--- src/rtl/id_regfile_scoreboard.sv ---
// ID-stage register file with a per-register pending-write scoreboard.
// WB feeds the single write port. Decode reads rs/rt combinationally and stalls on
// outstanding writers.
// Optional macro WB_BYPASS_EN forwards the WB result to the read ports in the same cycle
// and hides busy for a lone writer that is retiring now.
module id_regfile_scoreboard #(
    parameter int unsigned DW    = 32,
    parameter int unsigned AW    = 5,
    parameter int unsigned CNT_W = 2
) (
    input  logic          clk,
    input  logic          reset,
    input  logic          wb_we,
    input  logic [AW-1:0] wb_addr,
    input  logic [DW-1:0] wb_data,
    input  logic [AW-1:0] rs_addr,
    input  logic [AW-1:0] rt_addr,
    output logic [DW-1:0] rs_data,
    output logic [DW-1:0] rt_data,
    input  logic          issue_we,
    input  logic [AW-1:0] issue_addr,
    output logic          rs_busy,
    output logic          rt_busy,
    output logic          stall,
    output logic          sb_full,
    output logic          sb_err
);

    localparam int unsigned Depth = 2 ** AW;
    localparam logic [CNT_W-1:0] CntMax = '1;

    logic [DW-1:0]    gpr_q [Depth];
    logic [CNT_W-1:0] cnt_q [Depth];
    logic [CNT_W-1:0] cnt_d [Depth];
    logic             sb_err_q, sb_err_d;
    logic             wb_valid;
    logic [CNT_W-1:0] rs_cnt, rt_cnt;

    // Writes to r0 are discarded everywhere.
    assign wb_valid = wb_we && (wb_addr != '0);

    // GPR array: one WB write port, r0 stays at zero.
    always_ff @(posedge clk or negedge reset) begin
        if (!reset) begin
            for (int i = 0; i < Depth; i++) begin
                gpr_q[i] <= '0;
            end
        end else if (wb_valid) begin
            gpr_q[wb_addr] <= wb_data;
        end
    end

    // Full-scoreboard detection for the register being issued.
    always_comb begin
        sb_full = (issue_addr != '0) && (cnt_q[issue_addr] == CntMax);
    end

    // Per-register pending count: same-edge issue and retire to one register cancel out.
    always_comb begin
        for (int r = 0; r < Depth; r++) begin
            cnt_d[r] = cnt_q[r];
        end
        for (int r = 1; r < Depth; r++) begin
            logic inc, dec;
            inc = issue_we && (issue_addr == AW'(r)) && !sb_full;
            dec = wb_we && (wb_addr == AW'(r)) && (cnt_q[r] != '0);
            if (inc && !dec) begin
                cnt_d[r] = cnt_q[r] + CNT_W'(1);
            end else if (dec && !inc) begin
                cnt_d[r] = cnt_q[r] - CNT_W'(1);
            end
        end
        cnt_d[0] = '0;
    end

    // Sticky flag for a WB write nobody was waiting for.
    always_comb begin
        sb_err_d = sb_err_q || (wb_valid && (cnt_q[wb_addr] == '0));
    end

    // Scoreboard and error state registers.
    always_ff @(posedge clk or negedge reset) begin
        if (!reset) begin
            for (int i = 0; i < Depth; i++) begin
                cnt_q[i] <= '0;
            end
            sb_err_q <= 1'b0;
        end else begin
            for (int i = 0; i < Depth; i++) begin
                cnt_q[i] <= cnt_d[i];
            end
            sb_err_q <= sb_err_d;
        end
    end

    assign rs_cnt = cnt_q[rs_addr];
    assign rt_cnt = cnt_q[rt_addr];

    // Read ports and busy flags.
    always_comb begin
        rs_data = (rs_addr == '0) ? '0 : gpr_q[rs_addr];
        rt_data = (rt_addr == '0) ? '0 : gpr_q[rt_addr];
        rs_busy = (rs_cnt != '0);
        rt_busy = (rt_cnt != '0);
`ifdef WB_BYPASS_EN
        if (wb_valid && (rs_addr == wb_addr)) begin
            rs_data = wb_data;
            // A single outstanding writer retiring this cycle no longer blocks decode.
            if (rs_cnt == CNT_W'(1)) begin
                rs_busy = 1'b0;
            end
        end
        if (wb_valid && (rt_addr == wb_addr)) begin
            rt_data = wb_data;
            if (rt_cnt == CNT_W'(1)) begin
                rt_busy = 1'b0;
            end
        end
`endif
        stall = rs_busy || rt_busy || sb_full;
    end

    assign sb_err = sb_err_q;

endmodule

--- config.mk ---
export PLATFORM = ihp-sg13g2
export DESIGN_NAME = id_regfile_scoreboard
export DESIGN_NICKNAME = d
export VERILOG_FILES = /design/src/rtl/id_regfile_scoreboard.sv
export SDC_FILE = /design/constraint.sdc
export NUM_CORES = 2
export LEC_CHECK = 0
export BUFFER_PORTS_ARGS = -buffer_cell sg13g2_buf_2
export CAP_MARGIN = 20
export CORE_MARGIN = 20
export CORE_UTILIZATION = 55
export DETAILED_ROUTE_END_ITERATION = 10
export HOLD_SLACK_MARGIN = 0.05
export PLACE_DENSITY = 0.84
export REMOVE_ABC_BUFFERS = 1
export SYNTH_ARGS = -nofsm -noshare
export SYNTH_HDL_FRONTEND = slang
export SYNTH_SLANG_ARGS = --single-unit
--- constraint.sdc ---
create_clock -name clk -period 1.85 [get_ports clk]
set_clock_uncertainty 0.15 [all_clocks]
set_input_delay 0.185 -clock clk [delete_from_list [all_inputs] [get_ports clk]]
set_output_delay 0.185 -clock clk [all_outputs]
set_load 0.02 [all_outputs]
==> flow_summary.yaml <==
grt:
  grt_pass1_vias: 41663
  track_usage_pct: 13.80
  grt_pass1_wl_um: 365000
  grt-ovfl-total: 0
  grt_max_degree: 17
  antenna_found_initial: 1
timing:
  slew_headroom_pct: 82.39
  rsz0062_at_grt: "true"
  tns_ns: -0.2248
  fanout_violations: 1
  max_freq_ghz: 0.5118
  worstMarginPinSlew_ns: 0.4416
  hold_viol_final: 0
  finalSetupViolations: 6
  min_period_over_period_pct: 105.6
  fin_ws_ns: -0.1039
  maxSlewViolCount: 0
  layout_min_cycle_time_ns: 1.954
power_and_ir_drop:
  p_clk_share_pct: 29.7
  power.sequential.fraction_pct: 54.3
  peakVddDrop_v: 0.01295
  internal_power_w: 0.05889
  p_per_area_nw_per_um2: 587.9
  switching_share_pct: 20.14
  power_frac_comb_pct: 16.1
  p_leak_nw: 5521
  power_switching_w: 0.01485
routing:
  drt-initial-drc-count: 3322
  avgViaCountPerCell: 8.270
  routed_wl_um: 259000
  drcViolationCount: 0
  drt-wirelength-per-cell_um: 51.44
  dr.pass1.iters: 5
  vias: 41633
  antenna_left: 0
clocking:
  clkTransAtPathRegs_ns: 0.02
  cts_max_path_buffers: 4
  cts_tree: "done"
  cts_sinks: 1055
  cts_buffers: 181
  clk_latency_ns: 0.42
  cts_max_level: 5
  root_buffer: "buf_16"
critical_path:
  crit_path_end_kind: "primary output"
  crit_fanout: 2
  cp.required_ns: 1.51
  worstSetupPathType: "reg2out"
  start_kind: "register"
  r2r_slack_ns: 0.10
  worstRegToRegCells: 10
  r2r_end: "cnt_q[35]$_DFFE_PN0P_"
  cp.arrival_ns: 1.62
  r2r_start: "cnt_q[33]$_DFFE_PN0P_"
floorplan:
  fp.coreArea_um2: 193400
  initial_core_util_pct: 55.43
  die_h_um: 481.5
  taps: 0
  dieArea_um2: 231900
  placementRows: 116
  io_pins: 125
  die_x_um: 481.5
final_layout:
  nets: 5087
  drive_gt1_share_pct: 22.01
  fin_util_pct: 64.86
  num_antenna_cells: 0
  areaGrowthSynthToFinish_pct: 17.00
synthesis:
  synth_cell_type_count: 33
  yosysWarnings: 1
  avgSynthCellArea_um2: 25.99
  ys_seq_area_share_pct: 48.20
  netlist_area_um2: 107200
  syn_inst: 4125
  synth-seq-cells: 1055
worst_hold_path:
  hold_depth: 1
  min_from: "sb_err$_DFF_PN0_"
  hp-class: "reg2reg"
  min_to: "sb_err$_DFF_PN0_"
place:
  hpwl_um: 180400
  io_buffers: 124
  place_congestion: 0.4967
run:
  maxCapViolations: 0
status:
  violations: "max-fanout violations, negative setup slack"
  status: "complete, but fails checks"
## cell families (layout without fill, tap and decap cells)
kind of cell / after synthesis / count (layout) / synth area share (%)
muxes: 1712 / 1712 / 39.36
DFF: 1055 / 1055 / 48.20
buffers and inverters: 611 / 1520 / 5.814
and+or+nand+nor: 445 / 445 / 3.632
AOI/OAI and AO/OA: 271 / 271 / 2.574
xor gates and xnor gates: 31 / 31 / 0.4197
## routing by layer
layer	up-vias	routed length [um]	global-route usage (%)	part of all wire, %
Metal3	2033	114800	22.28	44
Metal4	35	16150	0.9356	6.2
Metal1	18788	-	-	-
Metal2	20777	127900	33.02	49
Metal5	-	146	0.02633	0.056
## timing repair
action | CTS | global route
pin swaps | 41 | 64
setup buffers | 57 | 79
setup endpoints to repair | 64 | 58
endpoints found under the hold margin | 702 | 0
hold buffers | 41 | 0
resized for setup | 200 | 191
## area by class of cell
type                            count  area (um^2)
Inverter                           63        346.6
Clock buffer                      185         8392
Multi-Input combinational cell   2459        49580
Timing Repair Buffer             1271        15070
Clock inverter                      1        5.443
Sequential cell                  1055        52050
Fill cell                        7673        67970
## layout by cell type (no fill, tap or decap), types with 6 or more instances in the layout
| cell type | count |
|---|---|
| a21o_1 | 7 |
| a21oi_1 | 51 |
| a21oi_2 | 18 |
| a221oi_1 | 31 |
| a22oi_1 | 58 |
| and2_1 | 32 |
| buf_1 | 609 |
| buf_16 | 206 |
| buf_2 | 283 |
| buf_4 | 112 |
| buf_8 | 205 |
| dfrbpq_1 | 851 |
| dfrbpq_2 | 204 |
| dlygate4sd3_1 | 41 |
| inv_1 | 62 |
| mux2_1 | 1141 |
| mux2_2 | 13 |
| mux4_1 | 558 |
| nand2_1 | 128 |
| nand2b_1 | 15 |
| nand3_1 | 40 |
| nand4_1 | 16 |
| nor2_1 | 85 |
| nor2_2 | 27 |
| nor2b_1 | 39 |
| nor2b_2 | 6 |
| nor3_1 | 12 |
| nor4_2 | 17 |
| o21ai_1 | 105 |
| xnor2_1 | 20 |
| xor2_1 | 11 |
## cell usage after synthesis (all sizes together)
library cell  number  area, um^2
and2              37       335.7
a21o               8       101.6
nor2             112       816.5
o21ai            105       952.6
nand4             16       174.2
nand3             40       362.9
buf              548        5891
a21oi             69       626.0
nor4              19       391.9
xnor2             20       290.3
and3               2       25.40
nand2b            15       136.1
or2                5       45.36
a221oi            31       450.0
dfrbpq          1055       51680
xor2              11       159.7
a22oi             58       629.2
mux4             558       21260
nor3              17       161.5
nand2            132       961.6
mux2            1154       20940
nor2b             45       419.1
nand3b             5       63.50
inv               63       342.9
## worst max-delay path by stage
stage                     depth (start not counted)          end  slack, ns              startpoint
after detailed placement                          9  rt_data[21]      -0.30              rt_addr[2]
final                                             7  rs_data[29]      -0.10  gpr_q[733]$_DFFE_PN0P_
after global placement                           12  rs_data[31]      -0.17              rs_addr[1]
after global routing                              7  rs_data[29]      -0.23  gpr_q[573]$_DFFE_PN0P_
after floorplan                                   6        stall      -1.21              rt_addr[1]
after CTS                                         7  rs_data[29]      -0.10  gpr_q[637]$_DFFE_PN0P_
## sequential cells by signal (all words and copies together) (netlist names)
signal	count
gpr_q	992
cnt_q	62
sb_err	1
## per-stage QoR
step                      std cells  hold WS, ns  area (um^2)  total power (W)  setup WS [ns]
after detailed placement       4680       0.1484       113900          0.05035        -0.3007
after global placement         4679       0.1479       113900          0.04984        -0.1709
after floorplan                3577       0.1320       101300          0.04594         -1.212
after CTS                      4958      0.07811       124100          0.07265        -0.1041
after global routing           5034       0.1118       125400          0.07531        -0.2325
final                          5034       0.1639       125400          0.07375        -0.1039
## power groups by stage
stage	clock, W	combinational, W	sequential, W
after detailed placement	0	0.0105	0.0398
after floorplan	0	0.00718	0.0388
after CTS	0.0217	0.0112	0.0398
after global placement	0	0.0102	0.0396
final	0.0219	0.0118	0.0400
after global routing	0.0225	0.0125	0.0403
## critical path: stages (launching register included)
cell      delay [ns]
dfrbpq_2        0.18
mux4_1          0.20
mux2_1          0.13
a221oi_1        0.30
buf_2           0.16
o21ai_1         0.07
buf_4           0.09
buf_8           0.08
Note: power is estimated with default switching activity, not from simulation.
